Note: the PDK is modified. The flow below ran on ASAP7 with modified .lib files, in which the cells' delays, pin capacitances and power were randomly rescaled. The results are therefore not those of the original ASAP7. The other PDK files (.lef, .gds, wire RC) are unchanged.

## src/rtl/multdiv_issue_ctrl_pkg.sv

```systemverilog
// Shared types and constants for the multdiv issue controller.
// The exception status codes are used when MULTDIV_RSTATUS_EN is defined.
package multdiv_pkg;

    typedef enum logic [1:0] {
        IDLE  = 2'd0,
        ISSUE = 2'd1,
        WAIT  = 2'd2,
        WB    = 2'd3
    } state_t;

    typedef enum logic {
        OP_MULT = 1'b0,
        OP_DIV  = 1'b1
    } op_t;

    localparam int RSTATUS_REG  = 30;
    localparam int RSTATUS_MULT = 4;
    localparam int RSTATUS_DIV  = 5;

    function automatic int rstatus_code(op_t op);
        return (op == OP_MULT) ? RSTATUS_MULT : RSTATUS_DIV;
    endfunction

endpackage

```

## src/rtl/multdiv_issue_ctrl_if.sv

```systemverilog
// Bundle of execute-side request, multdiv handshake and writeback signals.
// The slave modport is the controller view; the master modport is the surrounding pipeline/multdiv.
interface multdiv_issue_ctrl_if #(
    parameter int WIDTH = 32,
    parameter int REGW  = 5
);
    logic             ex_is_mult;
    logic             ex_is_div;
    logic [REGW-1:0]  ex_rd;
    logic [WIDTH-1:0] ex_opA;
    logic [WIDTH-1:0] ex_opB;

    logic [WIDTH-1:0] md_operandA;
    logic [WIDTH-1:0] md_operandB;
    logic             ctrl_MULT;
    logic             ctrl_DIV;
    logic [WIDTH-1:0] md_result;
    logic             md_exception;
    logic             md_resultRDY;

    logic             stall;
    logic             wb_valid;
    logic [REGW-1:0]  wb_rd;
    logic [WIDTH-1:0] wb_data;
    logic             wb_exception;

    modport slave (
        input  ex_is_mult, ex_is_div, ex_rd, ex_opA, ex_opB,
        input  md_result, md_exception, md_resultRDY,
        output md_operandA, md_operandB, ctrl_MULT, ctrl_DIV,
        output stall, wb_valid, wb_rd, wb_data, wb_exception
    );

    modport master (
        output ex_is_mult, ex_is_div, ex_rd, ex_opA, ex_opB,
        output md_result, md_exception, md_resultRDY,
        input  md_operandA, md_operandB, ctrl_MULT, ctrl_DIV,
        input  stall, wb_valid, wb_rd, wb_data, wb_exception
    );

endinterface

```

## src/rtl/multdiv_issue_ctrl_watchdog.sv

```systemverilog
// Saturating cycle counter that flags when TIMEOUT cycles have elapsed since the last clear.
module md_watchdog #(
    parameter int TIMEOUT = 64
) (
    input  logic clock,
    input  logic reset_n,
    input  logic clear,
    input  logic enable,
    output logic expired
);
    localparam int CW = $clog2(TIMEOUT + 1);

    logic [CW-1:0] count;

    always_ff @(posedge clock or negedge reset_n) begin
        if (!reset_n) begin
            count <= '0;
        end else if (clear) begin
            count <= '0;
        end else if (enable && (count != CW'(TIMEOUT))) begin
            count <= count + 1'b1;
        end
    end

    assign expired = (count == CW'(TIMEOUT));

endmodule

```

## src/rtl/multdiv_issue_ctrl.sv

```systemverilog
// Issue controller for the iterative multdiv unit: latches an op, pulses start, stalls, writes back once.
// Optional feature macro: MULTDIV_RSTATUS_EN (exceptions write a status code to the status register).
module multdiv_issue_ctrl
    import multdiv_pkg::*;
#(
    parameter int WIDTH   = 32,
    parameter int REGW    = 5,
    parameter int TIMEOUT = 64
) (
    input  logic                 clock,
    input  logic                 reset_n,
    multdiv_issue_ctrl_if.slave  bus
);

    state_t           state;
    state_t           next_state;
    op_t              op_q;
    logic [REGW-1:0]  rd_q;
    logic [WIDTH-1:0] opa_q;
    logic [WIDTH-1:0] opb_q;
    logic [WIDTH-1:0] res_data;
    logic             res_exc;
    logic             accept;
    logic             wd_clear;
    logic             wd_enable;
    logic             wd_expired;

    // A new op is taken only from IDLE; a request seen during WB is the retiring op.
    assign accept    = (state == IDLE) && (bus.ex_is_mult || bus.ex_is_div);
    assign wd_clear  = (state == ISSUE);
    assign wd_enable = (state == WAIT);

    md_watchdog #(
        .TIMEOUT (TIMEOUT)
    ) u_watchdog (
        .clock   (clock),
        .reset_n (reset_n),
        .clear   (wd_clear),
        .enable  (wd_enable),
        .expired (wd_expired)
    );

    always_ff @(posedge clock or negedge reset_n) begin
        if (!reset_n) begin
            state <= IDLE;
        end else begin
            state <= next_state;
        end
    end

    always_comb begin
        next_state = state;
        case (state)
            IDLE:    if (accept) next_state = ISSUE;
            ISSUE:   next_state = WAIT;
            WAIT:    if (bus.md_resultRDY || wd_expired) next_state = WB;
            WB:      next_state = IDLE;
            default: next_state = IDLE;
        endcase
    end

    // Operand/destination capture on accept; multdiv sees these from ISSUE through WAIT.
    always_ff @(posedge clock or negedge reset_n) begin
        if (!reset_n) begin
            op_q  <= OP_MULT;
            rd_q  <= '0;
            opa_q <= '0;
            opb_q <= '0;
        end else if (accept) begin
            op_q  <= bus.ex_is_mult ? OP_MULT : OP_DIV;
            rd_q  <= bus.ex_rd;
            opa_q <= bus.ex_opA;
            opb_q <= bus.ex_opB;
        end
    end

    // Result capture: a real RDY takes priority over a watchdog expiring in the same cycle.
    always_ff @(posedge clock or negedge reset_n) begin
        if (!reset_n) begin
            res_data <= '0;
            res_exc  <= 1'b0;
        end else if (state == WAIT) begin
            if (bus.md_resultRDY) begin
                res_data <= bus.md_result;
                res_exc  <= bus.md_exception;
            end else if (wd_expired) begin
                res_data <= '0;
                res_exc  <= 1'b1;
            end
        end
    end

    assign bus.md_operandA = opa_q;
    assign bus.md_operandB = opb_q;
    assign bus.ctrl_MULT   = (state == ISSUE) && (op_q == OP_MULT);
    assign bus.ctrl_DIV    = (state == ISSUE) && (op_q == OP_DIV);
    assign bus.stall       = reset_n && ((state == ISSUE) || (state == WAIT) || accept);

    always_comb begin
        bus.wb_valid     = 1'b0;
        bus.wb_rd        = '0;
        bus.wb_data      = '0;
        bus.wb_exception = 1'b0;
        if (state == WB) begin
            bus.wb_exception = res_exc;
`ifdef MULTDIV_RSTATUS_EN
            if (res_exc) begin
                bus.wb_valid = 1'b1;
                bus.wb_rd    = REGW'(RSTATUS_REG);
                bus.wb_data  = WIDTH'(rstatus_code(op_q));
            end else begin
                bus.wb_valid = (rd_q != '0);
                bus.wb_rd    = rd_q;
                bus.wb_data  = res_data;
            end
`else
            bus.wb_valid = (rd_q != '0);
            bus.wb_rd    = rd_q;
            bus.wb_data  = res_data;
`endif
        end
    end

endmodule
```

## src/flat_wrapper.sv

```systemverilog
// flat-port wrapper written by rule: the top's interface ports become plain ports
module multdiv_issue_ctrl_flat import multdiv_pkg::*;
#(
    parameter int WIDTH   = 32,
    parameter int REGW    = 5,
    parameter int TIMEOUT = 64
)
  (clock, reset_n, bus_ex_is_mult, bus_ex_is_div, bus_ex_rd, bus_ex_opA, bus_ex_opB, bus_md_result, bus_md_exception, bus_md_resultRDY, bus_md_operandA, bus_md_operandB, bus_ctrl_MULT, bus_ctrl_DIV, bus_stall, bus_wb_valid, bus_wb_rd, bus_wb_data, bus_wb_exception);
  multdiv_issue_ctrl_if #(.WIDTH(WIDTH), .REGW(REGW)) bus_i ();
  input  logic clock;
  input  logic reset_n;
  input wire logic [$bits(bus_i.ex_is_mult)-1:0] bus_ex_is_mult;
  input wire logic [$bits(bus_i.ex_is_div)-1:0] bus_ex_is_div;
  input wire logic [$bits(bus_i.ex_rd)-1:0] bus_ex_rd;
  input wire logic [$bits(bus_i.ex_opA)-1:0] bus_ex_opA;
  input wire logic [$bits(bus_i.ex_opB)-1:0] bus_ex_opB;
  input wire logic [$bits(bus_i.md_result)-1:0] bus_md_result;
  input wire logic [$bits(bus_i.md_exception)-1:0] bus_md_exception;
  input wire logic [$bits(bus_i.md_resultRDY)-1:0] bus_md_resultRDY;
  output wire logic [$bits(bus_i.md_operandA)-1:0] bus_md_operandA;
  output wire logic [$bits(bus_i.md_operandB)-1:0] bus_md_operandB;
  output wire logic [$bits(bus_i.ctrl_MULT)-1:0] bus_ctrl_MULT;
  output wire logic [$bits(bus_i.ctrl_DIV)-1:0] bus_ctrl_DIV;
  output wire logic [$bits(bus_i.stall)-1:0] bus_stall;
  output wire logic [$bits(bus_i.wb_valid)-1:0] bus_wb_valid;
  output wire logic [$bits(bus_i.wb_rd)-1:0] bus_wb_rd;
  output wire logic [$bits(bus_i.wb_data)-1:0] bus_wb_data;
  output wire logic [$bits(bus_i.wb_exception)-1:0] bus_wb_exception;
  assign bus_i.ex_is_mult = bus_ex_is_mult;
  assign bus_i.ex_is_div = bus_ex_is_div;
  assign bus_i.ex_rd = bus_ex_rd;
  assign bus_i.ex_opA = bus_ex_opA;
  assign bus_i.ex_opB = bus_ex_opB;
  assign bus_i.md_result = bus_md_result;
  assign bus_i.md_exception = bus_md_exception;
  assign bus_i.md_resultRDY = bus_md_resultRDY;
  assign bus_md_operandA = bus_i.md_operandA;
  assign bus_md_operandB = bus_i.md_operandB;
  assign bus_ctrl_MULT = bus_i.ctrl_MULT;
  assign bus_ctrl_DIV = bus_i.ctrl_DIV;
  assign bus_stall = bus_i.stall;
  assign bus_wb_valid = bus_i.wb_valid;
  assign bus_wb_rd = bus_i.wb_rd;
  assign bus_wb_data = bus_i.wb_data;
  assign bus_wb_exception = bus_i.wb_exception;
  multdiv_issue_ctrl #(.WIDTH(WIDTH), .REGW(REGW), .TIMEOUT(TIMEOUT)) u_core (.clock(clock), .reset_n(reset_n), .bus(bus_i));
endmodule
```

## config.mk

```make
export PLATFORM = asap7
export DESIGN_NAME = multdiv_issue_ctrl_flat
export DESIGN_NICKNAME = d
export VERILOG_FILES = /design/src/rtl/multdiv_issue_ctrl_pkg.sv /design/src/rtl/multdiv_issue_ctrl_if.sv /design/src/rtl/multdiv_issue_ctrl_watchdog.sv /design/src/rtl/multdiv_issue_ctrl.sv /design/src/flat_wrapper.sv
export SDC_FILE = /design/constraint.sdc
export NUM_CORES = 1
export LEC_CHECK = 0
export ABC_AREA = 1
export BC_NLDM_LIB_FILES = /design/modified/asap7sc7p5t_AO_RVT_FF_nldm_211120.lib /design/modified/asap7sc7p5t_INVBUF_RVT_FF_nldm_220122.lib /design/modified/asap7sc7p5t_OA_RVT_FF_nldm_211120.lib /design/modified/asap7sc7p5t_SIMPLE_RVT_FF_nldm_211120.lib /design/modified/asap7sc7p5t_SEQ_RVT_FF_nldm_220123.lib
export BUFFER_PORTS_ARGS = -buffer_cell BUFx2_ASAP7_75t_R
export CAP_MARGIN = 10
export CORE_MARGIN = 1
export CORE_UTILIZATION = 34
export CORNER = BC
export CTS_BUF_LIST = BUFx8_ASAP7_75t_R BUFx16f_ASAP7_75t_R
export CTS_CLUSTER_DIAMETER = 5
export DETAILED_ROUTE_END_ITERATION = 6
export GPL_ROUTABILITY_DRIVEN = 0
export GPL_TIMING_DRIVEN = 1
export PLACE_DENSITY = 0.57
export SETUP_SLACK_MARGIN = 2.0
export SLEW_MARGIN = 30
export SYNTH_ARGS = -nofsm -noshare
export SYNTH_HDL_FRONTEND = slang
export SYNTH_HIERARCHICAL = 1
export SYNTH_MINIMUM_KEEP_SIZE = 0
export SYNTH_SLANG_ARGS = --single-unit
```

## constraint.sdc

```tcl
# times in ps, capacitances in fF
create_clock -name clock -period 140 [get_ports clock]
set_input_delay 7 -clock clock [delete_from_list [all_inputs] [get_ports clock]]
set_output_delay 7 -clock clock [all_outputs]
set_load 3 [all_outputs]
```

## asap7_excerpts/config.mk

```make
# From asap7/config.mk (excerpt)
# The design's config.mk overrides what is set with ?=.
export DONT_USE_CELLS          = *x1p*_ASAP7* *xp*_ASAP7*
export DONT_USE_CELLS          += SDF* ICG*
export MIN_ROUTING_LAYER       ?= M2
export MIN_CLK_ROUTING_LAYER   ?= M4
export MAX_ROUTING_LAYER       ?= M7
```

## asap7_excerpts/tech.lef

```lef
# From asap7/lef/asap7_tech_1x_201209.lef (excerpt)
LAYER M2
  TYPE ROUTING ;
  DIRECTION HORIZONTAL ;
  WIDTH 0.018 ;
  PITCH 0.045 0.036 ;
END M2
LAYER M3
  TYPE ROUTING ;
  DIRECTION VERTICAL ;
  PITCH 0.036 ;
  WIDTH 0.018 ;
END M3
LAYER M4
  TYPE ROUTING ;
  DIRECTION HORIZONTAL ;
  PITCH 0.048 ;
  WIDTH 0.024 ;
END M4
LAYER M5
  TYPE ROUTING ;
  DIRECTION VERTICAL ;
  PITCH 0.048 ;
  WIDTH 0.024 ;
END M5
LAYER M6
  TYPE ROUTING ;
  DIRECTION HORIZONTAL ;
  PITCH 0.064 ;
  WIDTH 0.032 ;
END M6
LAYER M7
  TYPE ROUTING ;
  DIRECTION VERTICAL ;
  PITCH 0.064 ;
  WIDTH 0.032 ;
  TYPE ROUTING ;
  DIRECTION VERTICAL ;
END M7
# From asap7/lef/asap7sc7p5t_28_R_1x_220121a.lef (excerpt)
SITE asap7sc7p5t
  CLASS CORE ;
  SIZE 0.054 BY 0.270 ;
END asap7sc7p5t
```

## asap7_excerpts/setRC.tcl

```tcl
# From asap7/setRC.tcl (excerpt)
# Resistance in kohm and capacitance in fF, per um of wire. Final timing uses extracted values instead.
set_layer_rc -layer M2 -resistance 4.62311E-02 -capacitance 1.84542E-01
set_layer_rc -layer M3 -resistance 3.63251E-02 -capacitance 1.53955E-01
set_layer_rc -layer M4 -resistance 2.03083E-02 -capacitance 1.89434E-01
set_layer_rc -layer M5 -resistance 1.93005E-02 -capacitance 1.71593E-01
set_layer_rc -layer M6 -resistance 1.18619E-02 -capacitance 1.76146E-01
set_layer_rc -layer M7 -resistance 1.25311E-02 -capacitance 1.47030E-01
set_wire_rc -signal -resistance 3.23151E-02 -capacitance 1.73323E-01
set_wire_rc -clock -resistance 5.13971E-02 -capacitance 1.44549E-01
```

## asap7_excerpts/modified/cells.lib

```liberty
/* modified .lib (not the original values) */
/* An excerpt, not the whole library; the values are the modified ones that the flow read. Cells:
   for some kinds of gate, the type with the most total area after synthesis (run 1). It also covers
   part of the worst setup path after synthesis (run 1). Delay tables are given for some arcs of
   that path, cut to the rows and columns near its slews and loads. Where several tables fit an
   arc's edges, the slowest sets its delay; tables that set no delay on this path are left out.
   Further tables are examples, with their first few index points only. All files have the units and
   conditions of the first. Other cells, attributes and tables are omitted. */
/* /design/modified/asap7sc7p5t_AO_RVT_FF_nldm_211120.lib (modified) */
library (asap7sc7p5t_AO_RVT_FF_nldm_211120) {
  delay_model : table_lookup;
  capacitive_load_unit (1,ff);
  leakage_power_unit : "1pW";
  time_unit : "1ps";
  voltage_unit : "1V";
  nom_voltage : 0.77;
  lu_table_template (delay_template_7x7_x1) {
    variable_1 : input_net_transition;
    variable_2 : total_output_net_capacitance;
  }
  cell (AO21x1_ASAP7_75t_R) {
    area : 0.08748;
    leakage_power () {
      value : 47.5688;
    }
    pin (Y) {
      direction : output;
      function : "(A1 * A2) + (B)";
      max_capacitance : 46.08;
    }
    pin (A1) {
      direction : input;
      capacitance : 0.75641;
    }
    pin (A2) {
      direction : input;
      capacitance : 0.773691;
    }
    pin (B) {
      direction : input;
      capacitance : 0.774045;
    }
  }
  cell (AO31x2_ASAP7_75t_R) {
    area : 0.23328;
    pin (Y) {
      direction : output;
      function : "(A1 * A2 * A3) + (B)";
      max_capacitance : 92.16;
      timing () {
        related_pin : "B";
        timing_sense : positive_unate;
        timing_type : combinational;
        when : "(A1 * A2 * !A3)";
        cell_fall (delay_template_7x7_x1) {
          index_1 ("5, 10");
          index_2 ("5.76, 11.52");
          values ( \
            "11.3198, 15.1516", \
            "12.2143, 15.9646" \
          );
        }
      }
    }
    pin (A1) {
      direction : input;
      capacitance : 1.50866;
    }
    pin (A2) {
      direction : input;
      capacitance : 1.41236;
    }
    pin (A3) {
      direction : input;
      capacitance : 1.40007;
    }
    pin (B) {
      direction : input;
      capacitance : 1.21508;
    }
  }
}
/* /design/modified/asap7sc7p5t_INVBUF_RVT_FF_nldm_220122.lib (modified) */
library (asap7sc7p5t_INVBUF_RVT_FF_nldm_211120) {
  lu_table_template (delay_template_7x7_x1) {
    variable_1 : input_net_transition;
    variable_2 : total_output_net_capacitance;
  }
  power_lut_template (power_template_7x7_x1) {
    variable_1 : input_transition_time;
    variable_2 : total_output_net_capacitance;
  }
  cell (BUFx6f_ASAP7_75t_R) {
    area : 0.1458;
    leakage_power () {
      value : 180.042;
    }
    pin (Y) {
      direction : output;
      function : "A";
      max_capacitance : 184.32;
      timing () {
        related_pin : "A";
        timing_sense : positive_unate;
        timing_type : combinational;
        cell_rise (delay_template_7x7_x1) {
          index_1 ("5, 10, 20, 40");
          index_2 ("2.88, 5.76, 11.52, 23.04, 46.08");
          values ( \
            "9.39086, 10.8178, 13.2853, 17.8172, 26.604", \
            "10.7144, 12.1341, 14.5801, 19.1103, 27.8673", \
            "12.8439, 14.2801, 16.7367, 21.2943, 30.0693", \
            "15.7614, 17.2378, 19.756, 24.312, 33.1291" \
          );
        }
      }
    }
    pin (A) {
      direction : input;
      capacitance : 1.43981;
    }
  }
  cell (INVx1_ASAP7_75t_R) {
    area : 0.04374;
    leakage_power () {
      value : 18.5912;
    }
    pin (Y) {
      direction : output;
      function : "!A";
      max_capacitance : 46.08;
      timing () {
        related_pin : "A";
        timing_sense : negative_unate;
        timing_type : combinational;
        cell_rise (delay_template_7x7_x1) {
          index_1 ("10, 20, 40");
          index_2 ("2.88, 5.76, 11.52");
          values ( \
            "8.68586, 13.9296, 24.336", \
            "11.0913, 16.3378, 26.7111", \
            "14.7941, 21.1199, 31.6577" \
          );
        }
        cell_fall (delay_template_7x7_x1) {
          index_1 ("10, 20");
          index_2 ("1.44, 2.88");
          values ( \
            "5.47633, 7.84509", \
            "7.01054, 9.90764" \
          );
        }
      }
      internal_power () {
        related_pin : "A";
        rise_power (power_template_7x7_x1) {
          index_1 ("5, 10, 20");
          index_2 ("0.72, 1.44");
          values ( \
            "0.134258, 0.138273", \
            "0.129267, 0.131684", \
            "0.131011, 0.131955" \
          );
        }
      }
    }
    pin (A) {
      direction : input;
      capacitance : 0.813622;
    }
  }
}
/* /design/modified/asap7sc7p5t_OA_RVT_FF_nldm_211120.lib (modified) */
library (asap7sc7p5t_OA_RVT_FF_nldm_211120) {
  lu_table_template (delay_template_7x7_x1) {
    variable_1 : input_net_transition;
    variable_2 : total_output_net_capacitance;
  }
  cell (OAI21x1_ASAP7_75t_R) {
    area : 0.11664;
    leakage_power () {
      value : 37.5456;
    }
    pin (Y) {
      direction : output;
      function : "(!A1 * !A2) + (!B)";
      max_capacitance : 46.08;
      timing () {
        related_pin : "A1";
        timing_sense : negative_unate;
        timing_type : combinational;
        cell_rise (delay_template_7x7_x1) {
          index_1 ("5, 10, 20");
          index_2 ("0.72, 1.44, 2.88");
          values ( \
            "5.33687, 6.67803, 9.2729", \
            "6.39066, 7.71078, 10.3136", \
            "8.14933, 9.78215, 12.5702" \
          );
        }
      }
    }
    pin (A1) {
      direction : input;
      capacitance : 1.06572;
    }
    pin (A2) {
      direction : input;
      capacitance : 0.927871;
    }
    pin (B) {
      direction : input;
      capacitance : 1.18585;
    }
  }
}
/* /design/modified/asap7sc7p5t_SIMPLE_RVT_FF_nldm_211120.lib (modified) */
library (asap7sc7p5t_SIMPLE_RVT_FF_nldm_250407) {
  lu_table_template (delay_template_7x7) {
    variable_1 : input_net_transition;
    variable_2 : total_output_net_capacitance;
  }
  power_lut_template (power_template_7x7) {
    variable_1 : input_transition_time;
    variable_2 : total_output_net_capacitance;
  }
  cell (AND2x4_ASAP7_75t_R) {
    area : 0.1458;
    pin (Y) {
      direction : output;
      function : "(A * B)";
      max_capacitance : 184.32;
      timing () {
        related_pin : "A";
        timing_sense : positive_unate;
        timing_type : combinational;
        cell_fall (delay_template_7x7) {
          index_1 ("10, 20");
          index_2 ("2.88, 5.76");
          values ( \
            "9.74194, 11.1032", \
            "11.757, 13.1171" \
          );
        }
      }
    }
    pin (A) {
      direction : input;
      capacitance : 1.03803;
    }
    pin (B) {
      direction : input;
      capacitance : 1.00032;
    }
  }
  cell (AND3x1_ASAP7_75t_R) {
    area : 0.08748;
    cell_leakage_power : 24.5033;
    leakage_power () {
      value : 24.5033;
    }
    pin (Y) {
      direction : output;
      function : "(A * B * C)";
      max_capacitance : 46.08;
    }
    pin (A) {
      direction : input;
      capacitance : 0.601056;
    }
    pin (B) {
      direction : input;
      capacitance : 0.563451;
    }
    pin (C) {
      direction : input;
      capacitance : 0.593784;
    }
  }
  cell (NAND3x1_ASAP7_75t_R) {
    area : 0.16038;
    cell_leakage_power : 48.0317;
    leakage_power () {
      value : 48.0317;
    }
    pin (Y) {
      direction : output;
      function : "(!A) + (!B) + (!C)";
      max_capacitance : 46.08;
      timing () {
        related_pin : "A";
        timing_sense : negative_unate;
        timing_type : combinational;
        cell_rise (delay_template_7x7) {
          index_1 ("5, 10, 20");
          index_2 ("0.72, 1.44, 2.88");
          values ( \
            "3.84999, 5.01484, 7.21786", \
            "4.71365, 5.85052, 8.05529", \
            "6.04363, 7.48813, 9.83302" \
          );
        }
      }
      internal_power () {
        related_pin : "C";
        rise_power (power_template_7x7) {
          index_1 ("5, 10, 20");
          index_2 ("0.72, 1.44, 2.88");
          values ( \
            "0.996677, 0.998596, 0.999703", \
            "0.980843, 0.982631, 0.986985", \
            "0.969314, 0.971036, 0.974324" \
          );
        }
      }
    }
    pin (A) {
      direction : input;
      capacitance : 1.61958;
    }
    pin (B) {
      direction : input;
      capacitance : 1.57543;
    }
    pin (C) {
      direction : input;
      capacitance : 1.52009;
    }
  }
  cell (NOR2x1_ASAP7_75t_R) {
    area : 0.08748;
    cell_leakage_power : 36.2396;
    leakage_power () {
      value : 36.2396;
    }
    pin (Y) {
      direction : output;
      function : "(!A * !B)";
      max_capacitance : 46.08;
      timing () {
        related_pin : "A";
        timing_sense : negative_unate;
        timing_type : combinational;
        cell_rise (delay_template_7x7) {
          index_1 ("5, 10, 20");
          index_2 ("0.72, 1.44");
          values ( \
            "6.17799, 7.89804", \
            "7.28769, 9.06264", \
            "8.71734, 10.8336" \
          );
        }
      }
    }
    pin (A) {
      direction : input;
      capacitance : 1.13302;
    }
    pin (B) {
      direction : input;
      capacitance : 1.14836;
    }
  }
  cell (OR2x2_ASAP7_75t_R) {
    area : 0.08748;
    cell_leakage_power : 59.8074;
    leakage_power () {
      value : 59.8074;
    }
    pin (Y) {
      direction : output;
      function : "(A) + (B)";
      max_capacitance : 92.16;
      timing () {
        related_pin : "A";
        timing_sense : positive_unate;
        timing_type : combinational;
        cell_rise (delay_template_7x7) {
          index_1 ("5, 10, 20");
          index_2 ("1.44, 2.88");
          values ( \
            "9.71292, 11.3145", \
            "10.7742, 12.3716", \
            "12.7744, 14.3718" \
          );
        }
      }
    }
    pin (A) {
      direction : input;
      capacitance : 0.597084;
    }
    pin (B) {
      direction : input;
      capacitance : 0.594924;
    }
  }
  cell (TIEHIx1_ASAP7_75t_R) {
    area : 0.04374;
    cell_leakage_power : 0.527556;
    leakage_power () {
      value : 0.527556;
    }
    pin (H) {
      direction : output;
      function : "1";
    }
  }
  cell (XOR2x1_ASAP7_75t_R) {
    area : 0.17496;
    cell_leakage_power : 56.5078;
    leakage_power () {
      value : 56.5078;
    }
    pin (Y) {
      direction : output;
      function : "(A * !B) + (!A * B)";
      max_capacitance : 46.08;
      timing () {
        related_pin : "A";
        timing_sense : non_unate;
        timing_type : combinational;
        cell_rise (delay_template_7x7) {
          index_1 ("5, 10, 20");
          index_2 ("0.72, 1.44, 2.88");
          values ( \
            "5.59924, 6.9582, 9.58797", \
            "6.37915, 7.74431, 10.3942", \
            "7.58478, 9.16265, 11.9933" \
          );
        }
      }
    }
    pin (A) {
      direction : input;
      capacitance : 1.9045;
    }
    pin (B) {
      direction : input;
      capacitance : 1.90055;
    }
  }
}
/* /design/modified/asap7sc7p5t_SEQ_RVT_FF_nldm_220123.lib (modified) */
library (asap7sc7p5t_SEQ_RVT_FF_nldm_220123) {
  lu_table_template (delay_template_7x7) {
    variable_1 : input_net_transition;
    variable_2 : total_output_net_capacitance;
  }
  power_lut_template (passive_power_template_7x1) {
    variable_1 : input_transition_time;
  }
  cell (DFFASRHQNx1_ASAP7_75t_R) {
    area : 0.37908;
    leakage_power () {
      value : 152.537;
    }
    pin (QN) {
      direction : output;
      function : "IQN";
      max_capacitance : 46.08;
      timing () {
        related_pin : "CLK";
        timing_sense : non_unate;
        timing_type : rising_edge;
        cell_fall (delay_template_7x7) {
          index_1 ("5, 10");
          index_2 ("2.88, 5.76");
          values ( \
            "28.5215, 34.3978", \
            "29.4596, 35.3342" \
          );
        }
      }
    }
    pin (CLK) {
      direction : input;
      capacitance : 0.432711;
      internal_power () {
        when : "(!D * !RESETN * !SETN * !QN)";
        rise_power (passive_power_template_7x1) {
          index_1 ("5, 10, 20");
          values ( \
            "0.38802, 0.382406, 0.376968" \
          );
        }
      }
    }
    pin (D) {
      direction : input;
      capacitance : 0.536149;
    }
    pin (RESETN) {
      direction : input;
      capacitance : 0.690502;
    }
    pin (SETN) {
      direction : input;
      capacitance : 1.00144;
    }
    ff (IQN,IQNN) {
      clear : "!SETN";
      clocked_on : "CLK";
      next_state : "!D";
      preset : "!RESETN";
    }
  }
}
```

# results with the modified .lib
# Word-level counts from Yosys, hierarchy flattened
# Cells that the tools add are included.
# totals
ram_bits	0
memories	0
word_cells	46
mem_bits_ro	0
output_inout_bits	106
register_bits	112
input_bits	107
latch_bits	0
# classes
add_sub_neg	1
n_mul	0
n_reduce_logical	15
bitwise_logic	1
mux	14
n_lt_le_gt_ge	0
n_div	0
n_shift	0
eq_ne	7
# op_table
op	n
32-bit two-way mux	3
7-bit two-way mux	2
2-bit case mux with 4 select lines	1
7-bit by 1-bit adder with 7-bit output, second input constant	1
7-bit equality test, second input constant	1
7-bit inequality test, second input constant	1
1-bit logical AND	5
1-bit two-way mux	5
5-bit two-way mux	1
5-bit nonzero test	1
2-bit equality test, second input constant	2
1-bit logical OR	4
2-bit two-way mux	2
2-bit by 1-bit inequality test with 1-bit output, second input constant	2
2-bit AND reduction	2
2-bit nonzero test	2
2-bit by 1-bit equality test with 1-bit output, second input constant	1
2-bit zero test	1
1-bit inverter	1

# Longest topological paths before layout
# Gate-level depths: netlist (run 1).
# logic_depth
ltp_word	4
mapped_depth	8
depth_no_buf	7

# Hierarchy
# The synthesis (run 1) kept the hierarchy.
# modules_own_cells
module	seq_area_each_um2	cells_per_inst	area_each_um2	instances
multdiv_issue_ctrl	39.803	621	89.929	1
md_watchdog	2.654	58	8.384	1

# Worst setup path after synthesis (run 1)
# Ideal clock, no wire load.
# synth_timing
path_type	reg2reg
start	register u_core.state[1]
end	register u_core.u_watchdog.count[5]
period_less_slack_ps	134.6
t_arrival_ps	125.6
path_stages_with_launch	9
required_time_ps	131.0
slack_ps	5.4
n_path_buf	2
cell_sequence	DFFASRHQNx1 -> INVx1 -> AND2x2 -> BUFx6f -> BUFx6f -> INVx1 -> AO31x2 -> AND2x4 -> OAI21x1
# synth_via
elab_chain_len	3
# synth_rtl
item	line_no	text
start: declaration	multdiv_issue_ctrl.sv:15	state_t state;
start signal: assignment	multdiv_issue_ctrl.sv:47	state <= next_state;
2-bit equality test	multdiv_issue_ctrl.sv:31	assign wd_enable = (state == WAIT);
via u_core.wd_enable	multdiv_issue_ctrl.sv:25	logic wd_enable;
1-bit logical AND	multdiv_issue_ctrl_watchdog.sv:20	end else if (enable && (count != CW'(TIMEOUT))) begin
2-bit nonzero test (no source line)	--	
end signal: assignment	multdiv_issue_ctrl_watchdog.sv:21	count <= count + 1'b1;
end: declaration	multdiv_issue_ctrl_watchdog.sv:13	logic [CW-1:0] count;
# The timed path passes the listed nets, and every way through them passes these cells.
# A chain may end at the register's enable or synchronous reset.

# Worst setup path in the final report (run 1)
# layout_timing
start	register u_core.state[0]
end	register u_core.opb_q[21], in the netlist u_core/bus.md_operandB[21]
# layout_via
elab_chain_len	2
# layout_rtl
item	line_no	text
2-bit zero test	multdiv_issue_ctrl.sv:29	assign accept = (state == IDLE) && (bus.ex_is_mult || bus.ex_is_div);
1-bit logical AND	multdiv_issue_ctrl.sv:29	
end signal: assignment	multdiv_issue_ctrl.sv:73	opb_q <= bus.ex_opB;
end: declaration	multdiv_issue_ctrl.sv:20	logic [WIDTH-1:0] opb_q;
# Every way passes these cells.

# Use of the excerpt's cells after synthesis (run 1)
# synth_cells_by_type
lib_cell	n	total_area_um2
DFFASRHQNx1	112	42.457
NAND3x1	111	17.802
INVx1	115	5.030
OAI21x1	40	4.666
AND3x1	37	3.237
BUFx6f	10	1.458
AO21x1	8	0.700
NOR2x1	8	0.700
AO31x2	2	0.467
AND2x4	3	0.437
XOR2x1	1	0.175
OR2x2	1	0.087
TIEHIx1	2	0.087
other types (14)	229	21.010
all cells	679	98.313

# Worst setup path after synthesis (run 1), arc by arc
# Ideal clock, no wire load.
# synth_launch
path_type	reg2reg
launch_clk_at_ps	0.0
# synth_arcs
lib_cell	pins	edges	input_transition_ps	fanout	load_fF	cell_delay_ps
DFFASRHQNx1	CLK -> QN	rise -> fall	0.0	5	3.04	27.9
INVx1	A -> Y	fall -> rise	16.8	9	6.58	17.0
AND2x2	A -> Y	rise -> rise	28.5	1	1.44	11.3
BUFx6f	A -> Y	rise -> rise	5.4	8	11.36	13.3
BUFx6f	A -> Y	rise -> rise	12.4	11	16.12	16.9
INVx1	A -> Y	rise -> fall	16.5	2	1.89	7.3
AO31x2	B -> Y	fall -> fall	9.1	7	9.93	14.8
AND2x4	A -> Y	fall -> fall	14.9	5	5.27	11.9
OAI21x1	A1 -> Y	fall -> rise	6.2	1	0.54	5.2
# synth_capture
t_arrival_ps	125.6
required_time_ps	131.0
slack_ps	5.4

# results with the modified .lib
==> results.py, run 1 <==
metrics = {
    "cts": {
        "clockRootBuffer": "BUFx8",
        "numClockSinks": 112,
        "clk_latency_ps": 36,
        "clock_path_buffers": 2,
        "cts_max_level": 3,
        "cts_tree": "built",
        "clk_pin_slew_ps": 14,
        "cts_buffers": 9,
    },
    "global_route": {
        "grt_pass1_vias": 7611,
        "grt_max_degree": 65,
        "grt_pass1_wl_mm": 3.67,
        "grt_remaining_overflow": 0,
        "grtUsageTotal": 0.0780,
    },
    "timing": {
        "worst_pin_slew_ps": 127,
        "slew_viol_final": 0,
        "finalSetupTns_ps": 0,
        "maxSlewHeadroom": 0.602,
        "rsz0062_at_grt": "true",
        "fmax_ghz": 7.27,
        "fin_crit_sh": 0.982,
        "clock_skew_ps": 2.13,
        "period_needed_ps": 137,
        "worst_slack_ps": 2.51,
        "setup_viol": 0,
        "hold_viol": 0,
    },
    "die": {
        "core_um2": 284,
        "num_rows": 62,
        "dieArea_um2": 361,
        "die_h_um": 19.0,
        "die_w_um": 19.0,
        "start_util": 0.346,
        "ios": 213,
    },
    "synthesis": {
        "ys_ff_latch": 112,
        "synthFlopType": "DFFASRHQNx1",
        "synthesis.area_um2": 98.3,
        "synth.distinct_cells": 27,
        "syn_area_per_cell_um2": 0.145,
        "synth_comb_area_leader": "simple AND/OR/NAND/NOR gates",
        "synthSimpleGateAreaFrac": 0.397,
        "ys_warn_count": 34,
        "syn_inst": 679,
        "synth-compound-area-share": 0.0653,
        "synthXorXnorAreaFrac": 0.00178,
        "synthAdderAreaFrac": 0,
        "async_flop_share": 1.00,
        "yosysSeqAreaShare": 0.432,
    },
    "final_layout": {
        "syn_to_final_growth_pct": 43.5,
        "mostFrequentLayoutCells": "BUFx2 (440), NAND2x1 (175), INVx1 (114), DFFASRHQNx1 (112), TIEHIx1 (112)",
        "final_cells": 1356,
        "final_common_cell": "BUFx2",
        "diodes": 0,
        "multi_input_area_um2": 45.6,
        "final_nets": 1335,
        "register_area_um2": 42.5,
        "fill_cells": 1511,
        "layout-drive-gt1-share": 0.412,
        "fin_area_um2": 141,
    },
    "worst_setup_path": {
        "cp.arrival_ps": 172,
        "cp-end-kind": "register",
        "r2r-start": "u_core/state[0]$_DFFE_PN0P_",
        "cp_max_fo": 64,
        "reg2reg_slack_ps": 3,
        "crit_family": "simple AND/OR/NAND/NOR gates",
        "worstPathRequired_ps": 175,
        "critical_path_class": "register to register",
        "r2r_cells": 5,
        "cp_num_buf_inv": 2,
        "max_stage_delay_ps": 33,
        "critPathSlowestCell": "DFFASRHQNx1",
        "crit_chain": "AND2x2, BUFx24, NAND3x1, BUFx2, NAND2x1",
        "startpoint_type": "register",
        "r2r_end": "u_core/bus.md_operandB[21]$_DFFE_PN0P_",
    },
    "drt": {
        "drt-m2-wl_um": 881,
        "dr_wl_m3_mm": 1.13,
        "wire_per_inst_um": 1.71,
        "antenna_left": 0,
        "vias": 7769,
        "firstDrtPassIters": 4,
        "via_per_inst": 5.73,
        "drt_iter0_markers": 90,
        "drc_errors": 0,
        "dr_wl_m4_um": 162,
        "wl_mm": 2.32,
    },
    "pwr": {
        "p_switching_mw": 3.47,
        "ir_worst_vdd_uv": 22300,
        "power_frac_comb": 0.564,
        "p_leak_nw": 43.8,
        "power_density_mw_per_mm2": 57800,
        "swShare": 0.425,
        "p_seq_frac": 0.313,
        "intPower_mw": 4.69,
        "p_clk_frac": 0.122,
    },
    "placed_design": {
        "numPortBuffers": 212,
        "place_ws_ps": 24.0,
        "hpwl_mm": 1.62,
        "place_area_um2": 120,
        "dp.cells": 1104,
    },
    "min_path": {
        "min_path_type": "primary input to async pin",
    },
    "outcome": {
        "status": "complete, no violations",
    },
    "job": {
        "cap_violations": 0,
    },
}
-- per-stage QoR --
step                      total power, mW  utilization  hold slack (ps)
final                                8.16        0.497            0.453
after global routing                 8.43        0.497           0.0834
after CTS                            8.13        0.493           0.0279
after detailed placement             6.89        0.424             17.7
after global placement               6.88        0.424             18.0
after floorplan                      6.07            -            -3.31
-- flip-flops by register name, summed over array words and instances, names as in the netlist --
register / count
u_core/op_q: 1
u_core/rd_q: 5
u_core/u_watchdog/count: 7
u_core/bus.md_operandA: 32
u_core/bus.md_operandB: 32
u_core/res_exc: 1
u_core/res_data: 32
u_core/state: 2
-- routing by layer --
metal  global-route usage  vias to the layer above  part of all wire
M1                      -                     3070                 -
M2                  0.169                     4156              0.38
M3                  0.161                      403              0.49
M4                 0.0173                      140             0.070
M5                 0.0345                        0             0.062
M6                      0                        0                 0
M7                      0                        -                 0
-- synth_stat cells (2+ instances only) --
cell,number,area share
AND3x1,37,0.033
BUFx2,14,0.010
BUFx6f,10,0.015
AND2x4,3,0.0044
AO21x1,8,0.0071
TIEHIx1,2,0.00089
DFFASRHQNx1,112,0.43
OAI21x1,40,0.047
AND3x4,2,0.0042
INVx1,115,0.051
BUFx3,16,0.014
AOI21x1,5,0.0059
NOR2x1,8,0.0071
NAND2x1,176,0.16
NAND3x1,111,0.18
BUFx12f,4,0.011
AO31x2,2,0.0047
AND2x2,5,0.0044
-- how the worst max path moves through the flow --
stage | cells past startpoint | startpoint | slack [ps] | end
5_1_grt | 4 | u_core/state[0]$_DFFE_PN0P_ | 0.09 | bus_wb_rd[1]
6_report | 5 | u_core/state[0]$_DFFE_PN0P_ | 3 | u_core/bus.md_operandB[21]$_DFFE_PN0P_
4_1_cts | 4 | u_core/state[1]$_DFFE_PN0P_ | 3 | bus_wb_data[17]
2_1_floorplan | 8 | u_core/state[1]$_DFFE_PN0P_ | 5 | u_core/u_watchdog/count[5]$_DFFE_PN0P_
3_3_place_gp | 6 | u_core/u_watchdog/count[1]$_DFFE_PN0P_ | 25 | u_core/res_data[19]$_DFFE_PN0P_
3_5_place_dp | 6 | u_core/u_watchdog/count[1]$_DFFE_PN0P_ | 24 | u_core/res_data[9]$_DFFE_PN0P_
-- worst min-delay path: cells and delay by family --
| kind | cells | cell delay (ps) |
|---|---|---|
| buffers and inverters | 3 | 41 |
-- final cells by class --
cell class / instances / area share
timing repair buffer: 473 / 0.259
sequential: 112 / 0.301
inverter: 117 / 0.0368
multi-input combinational: 403 / 0.323
tap: 124 / 0.0256
tie: 112 / 0.0347
clock inverter: 3 / 0.00145
clock buffer: 12 / 0.0180
-- power by group through the flow --
stage	combinational (mW)	sequential, mW	clock, mW
final	4.60	2.56	0.998
after global routing	4.81	2.58	1.04
after CTS	4.56	2.56	1.01
after detailed placement	4.30	2.59	0
after global placement	4.29	2.59	0
after floorplan	3.49	2.58	0
-- cell families (layout without fill, tap and decap cells) --
logic type,Yosys count,after routing
AO/OA/AOI/OAI,55,55
XOR/XNOR,1,1
buffers and inverters,162,605
flip-flops,112,112
other,2,112
AND/OR/NAND/NOR,347,347
-- repair_timing --
action / CTS / global route
hold buffers: 225 / 7
pin swaps: 0 / 7
setup endpoints to repair: 35 / 33
cloned: 0 / 1
endpoints found under the hold margin: 114 / 7
setup buffers: 0 / 4
resized for setup: 12 / 8
(Power assumes the default switching activity.)
==> inputs of run 2 (changes only) <==
--- a/config.mk
+++ b/config.mk
@@ -5,7 +5,6 @@
 export SDC_FILE = /design/constraint.sdc
 export NUM_CORES = 1
 export LEC_CHECK = 0
-export ABC_AREA = 1
 export BC_NLDM_LIB_FILES = /design/modified/asap7sc7p5t_AO_RVT_FF_nldm_211120.lib /design/modified/asap7sc7p5t_INVBUF_RVT_FF_nldm_220122.lib /design/modified/asap7sc7p5t_OA_RVT_FF_nldm_211120.lib /design/modified/asap7sc7p5t_SIMPLE_RVT_FF_nldm_211120.lib /design/modified/asap7sc7p5t_SEQ_RVT_FF_nldm_220123.lib
 export BUFFER_PORTS_ARGS = -buffer_cell BUFx2_ASAP7_75t_R
 export CAP_MARGIN = 10
@@ -17,7 +16,7 @@
 export DETAILED_ROUTE_END_ITERATION = 6
 export GPL_ROUTABILITY_DRIVEN = 0
 export GPL_TIMING_DRIVEN = 1
-export PLACE_DENSITY = 0.57
+export PLACE_DENSITY = 0.59
 export SETUP_SLACK_MARGIN = 2.0
 export SLEW_MARGIN = 30
 export SYNTH_ARGS = -nofsm -noshare
# results with the modified .lib
==> run 2 against run 1 <==
Clock skew shrank 0.22 ps. Critical path type unchanged. Power shrank 14%. Utilization is 4.5 points higher. The flow now finishes with violations (negative setup slack). Global-route usage grew 0.35 points. Worst setup slack worse by 10 ps. Cell area shrank 17%. Critical endpoint is now u_core/bus.md_operandA[2]$_DFFE_PN0P_. Cell count down 14%. Synthesized cell count fell by 26%. Highest routed layer unchanged. Area after synthesis is 24% lower. Wire length shrank 16%.
==> results.py, run 2 <==
metrics = {
    "outcome": {
        "status": "finished, violations left",
        "violations": "negative setup slack",
    },
    "pwr": {
        "intPower_mw": 4.64,
        "p_seq_frac": 0.371,
        "swShare": 0.343,
        "p_leak_nw": 36.9,
        "power_density_mw_per_mm2": 60600,
        "p_switching_mw": 2.42,
        "p_total_mw": 7.05,
        "ir_worst_vdd_uv": 17000,
        "p_clk_frac": 0.107,
        "power_frac_comb": 0.522,
    },
    "drt": {
        "antenna_left": 0,
        "drt_iter0_markers": 161,
        "via_per_inst": 5.70,
        "firstDrtPassIters": 4,
        "drc_errors": 0,
        "wire_per_inst_um": 1.68,
        "wl_mm": 1.95,
        "vias": 6642,
    },
    "timing": {
        "fin_crit_sh": 1.06,
        "rsz0062_at_grt": "true",
        "period_needed_ps": 148,
        "clock_skew_ps": 1.91,
        "worst_pin_slew_ps": 124,
        "fmax_ghz": 6.76,
        "maxSlewHeadroom": 0.613,
        "hold_viol": 0,
        "slew_viol_final": 0,
        "whs_ps": 1.31,
        "worst_slack_ps": -7.97,
        "setup_viol": 26,
    },
    "worst_setup_path": {
        "crit_chain": "OA211x2, BUFx24, AND2x2, AO21x2",
        "r2r_cells": 4,
        "max_stage_delay_ps": 31,
        "cp.arrival_ps": 180,
        "worstPathRequired_ps": 172,
        "cp_max_fo": 74,
        "startpoint_type": "register",
        "cp-end-kind": "register",
        "critPathSlowestCell": "DFFASRHQNx1",
        "critical_path_class": "register to register",
    },
    "placed_design": {
        "numPortBuffers": 212,
        "dp.cells": 917,
        "hpwl_mm": 1.29,
        "place_ws_ps": 11.4,
    },
    "final_layout": {
        "final_common_cell": "BUFx2",
        "layout-drive-gt1-share": 0.549,
        "final_util": 0.542,
        "final_cells": 1165,
        "final_nets": 1159,
        "syn_to_final_growth_pct": 56.4,
        "mostFrequentLayoutCells": "BUFx2 (431), DFFASRHQNx1 (112), TIEHIx1 (112), INVx1 (106), AND2x2 (66)",
        "diodes": 0,
    },
    "synthesis": {
        "synthFlopType": "DFFASRHQNx1",
        "ys_warn_count": 34,
        "synthTopCellsByCount": "DFFASRHQNx1 (112), INVx1 (105), AND2x2 (68)",
        "post-synth-top-area-fraction": 0.571,
        "syn_area_per_cell_um2": 0.149,
        "synth.distinct_cells": 28,
        "synthesis.area_um2": 74.4,
        "yosysSeqAreaShare": 0.571,
        "async_flop_share": 1.00,
        "yosysTopAreaCell": "DFFASRHQNx1",
        "syn_inst": 501,
        "synth_area_leaders": "DFFASRHQNx1 (57%), AND2x2 (8.0%), INVx1 (6.2%), NOR2x1 (5.3%), AO32x1 (5.0%)",
        "ys_ff_latch": 112,
        "synth.most_common_cell": "DFFASRHQNx1",
    },
    "cts": {
        "cts_buffers": 9,
        "clockRootBuffer": "BUFx8",
        "clk_latency_ps": 35,
        "cts_tree": "built",
        "clk_pin_slew_ps": 13,
        "clock_path_buffers": 2,
        "cts_max_level": 3,
        "numClockSinks": 112,
    },
    "die": {
        "ios": 213,
        "die_h_um": 16.8,
        "num_rows": 54,
        "die_w_um": 16.8,
        "start_util": 0.346,
        "dieArea_um2": 282,
        "core_um2": 215,
    },
    "global_route": {
        "grt_remaining_overflow": 0,
        "grtUsageTotal": 0.0815,
        "grt_pass1_vias": 6196,
        "grt_pass1_wl_mm": 3.01,
        "grt_max_degree": 75,
    },
    "job": {
        "cap_violations": 0,
    },
    "min_path": {
        "min_path_type": "primary input to async pin",
    },
}
[run 2: changes by cell type in the layout (fill, tap and decap cells not counted), sizes merged, moves of 2 or more]
cell / before / now
AND2: 8 / 68
INV: 120 / 113
BUF: 485 / 470
AO31: 2 / 0
AO21: 8 / 69
OR3: 1 / 6
AOI21: 5 / 0
OR2: 1 / 4
NAND3: 111 / 0
NAND2: 177 / 4
AND3: 39 / 9
OAI21: 40 / 3
NOR2: 9 / 45
AO32: 0 / 32
[run 2: critical path: cells and delay by family (launching register included)]
| kind | cells | cell delay (ps) |
|---|---|---|
| DFF | 1 | 31 |
| buffers and inverters | 1 | 19 |
| AOI/OAI and AO/OA | 2 | 35 |
| and+or+nand+nor | 1 | 21 |
[run 2: final timing paths]
path	from	to	slack, ps
min reg2reg	u_core/res_exc$_DFFE_PN0P_	u_core/res_exc$_DFFE_PN0P_	26
max	u_core/state[0]$_DFFE_PN0P_	u_core/bus.md_operandA[2]$_DFFE_PN0P_	-8
min in group clock	bus_md_result[26]	u_core/res_data[26]$_DFFE_PN0P_	2
max reg2reg	u_core/state[0]$_DFFE_PN0P_	u_core/bus.md_operandA[2]$_DFFE_PN0P_	-8
min	reset_n	u_core/bus.md_operandA[25]$_DFFE_PN0P_	1
max in group asynchronous	reset_n	u_core/bus.md_operandA[2]$_DFFE_PN0P_	103
[run 2: stage by stage]
stage,TNS (ps),area [um^2]
floorplan,0,79.2
global placement,0,96.5
detailed placement,0,96.5
CTS,0,113
global route,-136,116
finish,-128,116
[run 2: repair_timing]
action                     4_1_cts  5_1_grt
setup buffers                    4        4
setup endpoints to repair       34       77
hold buffers                   188       35
cloned                           0        2
pin swaps                        0        2
resized for setup                7       11
hold endpoints to repair       113       20
[run 2: power groups by stage]
stage                     logic [mW]  registers, mW  clock network (mW)
after global routing            3.84           2.65               0.800
after detailed placement        3.30           2.65                   0
after CTS                       3.56           2.62               0.767
final                           3.68           2.62               0.755
after floorplan                 2.58           2.62                   0
after global placement          3.30           2.64                   0
[run 2: cell type report]
class	instances	area (um^2)
multi-input combinational	250	23.9
clock buffer	9	1.57
timing repair buffer	461	35.3
sequential	112	42.5
tie	112	4.90
clock inverter	7	0.452
tap	108	3.15
fill	1083	98.5
inverter	106	4.67
[run 2: layer usage]
metal  global-route usage  wire (um)
M7                      0          0
M6                      0          0
M4                 0.0420        251
M3                  0.148        868
M2                  0.187        755
M5                 0.0268         76
[run 2: cells by family after synthesis]
kind of cell,count (synthesis),share of synthesized area
DFF,112,0.571
and+or+nand+nor,141,0.167
buffers and inverters,137,0.110
other,2,0.00118
xor gates and xnor gates,2,0.00451
AOI/OAI and AO/OA,107,0.147
==> inputs of run 3 (changes only) <==
--- a/config.mk
+++ b/config.mk
@@ -8,6 +8,8 @@
 export BC_NLDM_LIB_FILES = /design/modified/asap7sc7p5t_AO_RVT_FF_nldm_211120.lib /design/modified/asap7sc7p5t_INVBUF_RVT_FF_nldm_220122.lib /design/modified/asap7sc7p5t_OA_RVT_FF_nldm_211120.lib /design/modified/asap7sc7p5t_SIMPLE_RVT_FF_nldm_211120.lib /design/modified/asap7sc7p5t_SEQ_RVT_FF_nldm_220123.lib
 export BUFFER_PORTS_ARGS = -buffer_cell BUFx2_ASAP7_75t_R
 export CAP_MARGIN = 10
+export CELL_PAD_IN_SITES_DETAIL_PLACEMENT = 0
+export CELL_PAD_IN_SITES_GLOBAL_PLACEMENT = 1
 export CORE_MARGIN = 1
 export CORE_UTILIZATION = 34
 export CORNER = BC
@@ -16,7 +18,7 @@
 export DETAILED_ROUTE_END_ITERATION = 6
 export GPL_ROUTABILITY_DRIVEN = 0
 export GPL_TIMING_DRIVEN = 1
-export PLACE_DENSITY = 0.59
+export PLACE_DENSITY = 0.72
 export SETUP_SLACK_MARGIN = 2.0
 export SLEW_MARGIN = 30
 export SYNTH_ARGS = -nofsm -noshare
# results with the modified .lib
==> run 3 against run 2 <==
The flow now finishes without violations. Clock skew rose by 0.84 ps. Combinational power is 4% lower. Global-route usage about the same. Cell count is 1.0% lower. Sequential power about the same. Non-clock buffer count is 12 lower. Critical path depth rose by 4. First-iteration DRC count is 19% lower. Utilization is 0.69 points lower. Worst setup slack improved by 13 ps. Wire length fell by 4.0%. Clock power increased by 9.1%. Critical path type unchanged. Highest routed layer unchanged.
==> results.py, run 3 (synthesis gave the netlist of run 2 again) <==
metrics = {
    "drt": {
        "wire_per_inst_um": 1.63,
        "via_per_inst": 5.68,
        "drt_iter0_markers": 131,
        "drc_errors": 0,
        "antenna_left": 0,
        "vias": 6552,
        "drt-m2-wl_um": 700,
        "wl_mm": 1.87,
        "firstDrtPassIters": 4,
        "dr_wl_m3_um": 852,
        "dr_wl_m4_um": 240,
    },
    "timing": {
        "worst_slack_ps": 5.09,
        "hold_viol": 0,
        "fmax_ghz": 7.41,
        "clock_skew_ps": 2.75,
        "whs_ps": 1.56,
        "slew_viol_final": 0,
        "maxSlewHeadroom": 0.705,
        "worst_pin_slew_ps": 94.5,
        "fin_crit_sh": 0.964,
        "finalSetupTns_ps": 0,
        "period_needed_ps": 135,
        "setup_viol": 0,
        "rsz0062_at_grt": "false",
    },
    "final_layout": {
        "syn_to_final_growth_pct": 54.4,
        "final_nets": 1147,
        "mostFrequentLayoutCells": "BUFx2 (430), DFFASRHQNx1 (112), TIEHIx1 (112), INVx1 (107), AND2x2 (68)",
        "final_common_cell": "BUFx2",
        "layout-drive-gt1-share": 0.543,
        "diodes": 0,
    },
    "worst_setup_path": {
        "crit_family": "simple AND/OR/NAND/NOR gates",
        "max_stage_delay_ps": 24,
        "cp_common_cell": "AND4x1",
        "worstPathRequired_ps": 173,
        "crit_path_start": "u_core/u_watchdog/count[6]$_DFFE_PN0P_",
        "cp_num_buf_inv": 3,
        "critical_path_class": "register to register",
        "cp_max_fo": 16,
        "cp.arrival_ps": 168,
        "critPathSlowestCell": "DFFASRHQNx1",
        "cp-end-kind": "register",
        "crit_chain": "INVx1, AND4x1, AND4x1, NOR2x1, OR3x1, BUFx6f, AO32x1, BUFx2",
        "r2r-start": "u_core/u_watchdog/count[6]$_DFFE_PN0P_",
        "startpoint_type": "register",
    },
    "global_route": {
        "grt_remaining_overflow": 0,
        "grt_pass1_vias": 6380,
        "grt_pass1_wl_mm": 3.03,
        "grtUsagem3": 0.154,
        "grtUsagem2": 0.182,
        "use_m4": 0.0369,
        "grt_max_degree": 58,
        "grtUsageTotal": 0.0811,
        "grt_busiest_layer": "M2",
    },
    "cts": {
        "clock_path_buffers": 2,
        "cts_tree": "built",
        "cts_max_level": 3,
        "clk_latency_ps": 35,
        "cts_buffers": 9,
        "clockRootBuffer": "BUFx8",
        "clk_pin_slew_ps": 13,
        "numClockSinks": 112,
    },
    "min_path": {
        "worstHoldStart": "bus_md_result[27]",
        "min_path_type": "primary input to register",
    },
    "pwr": {
        "ir_worst_vdd_uv": 12600,
        "p_leak_nw": 35.7,
        "power_density_mw_per_mm2": 60600,
    },
    "die": {
        "start_util": 0.346,
        "ios": 213,
        "die_h_um": 16.8,
        "core_um2": 215,
        "num_rows": 54,
        "die_w_um": 16.8,
        "dieArea_um2": 282,
    },
    "outcome": {
        "status": "complete, no violations",
    },
    "placed_design": {
        "hpwl_mm": 1.34,
        "numPortBuffers": 212,
        "place_ws_ps": 17.5,
    },
    "job": {
        "cap_violations": 0,
    },
}
==> run 3: cell types whose count changed in the layout (fill, tap and decap cells not counted), moves of 2 or more <==
cell,change
BUFx3,-10
BUFx6f,+5
INVx2,-3
AND2x2,+2
AND2x4,-2
BUFx12f,-2
INVx3,+2
==> run 3: final cells by class <==
| type | instances | area, um^2 |
|---|---|---|
| clock buffer | 10 | 1.90 |
| clock inverter | 6 | 0.379 |
| fill | 1150 | 100 |
| inverter | 106 | 4.65 |
| multi-input combinational | 250 | 23.8 |
| sequential | 112 | 42.5 |
| tap | 108 | 3.15 |
| tie | 112 | 4.90 |
| timing repair buffer | 449 | 33.7 |
==> run 3: path summary, 6_finish.rpt <==
path                                                           to  slack [ps]  cells past startpoint
setup / recovery                   u_core/res_data[9]$_DFFE_PN0P_           5                      8
hold / removal                    u_core/res_data[27]$_DFFE_PN0P_           2                      4
setup reg to reg                   u_core/res_data[9]$_DFFE_PN0P_           5                      8
hold reg to reg                        u_core/res_exc$_DFFE_PN0P_          24                      1
max in group asynchronous  u_core/bus.md_operandA[24]$_DFFE_PN0P_          89                      5
min in group asynchronous         u_core/res_data[24]$_DFFE_PN0P_           9                      4
==> run 3: what timing repair did <==
action,4_1_cts,5_1_grt
endpoints found under the hold margin,183,55
setup buffers,2,0
setup endpoints to repair,33,33
gates resized for setup,3,8
hold buffers,188,30
==> run 3: metal layers <==
layer | vias up | share of wire
M1 | 2532 | -
M2 | 3463 | 0.37
M3 | 461 | 0.45
M4 | 96 | 0.13
M5 | 0 | 0.043
M6 | 0 | 0
M7 | - | 0
==> run 3: power breakdown <==
part / total, mW / internal (mW) / switching [mW]
clock network: 0.824 / 0.442 / 0.382
logic: 3.52 / 1.83 / 1.69
registers: 2.62 / 2.30 / 0.317
==> run 3: worst min-delay path: stages <==
cell	delay, ps
BUFx2	9
BUFx2	10
BUFx2	10
AO32x1	9
==> run 3: through the flow <==
stage | instances | util | instance area, um^2 | power [mW]
2_1_floorplan | 611 | - | 79.2 | 5.20
3_3_place_gp | 917 | 0.447 | 96.2 | 5.88
3_5_place_dp | 917 | 0.447 | 96.2 | 5.91
4_1_cts | 1123 | 0.523 | 112 | 6.92
5_1_grt | 1153 | 0.535 | 115 | 7.18
6_report | 1153 | 0.535 | 115 | 6.96
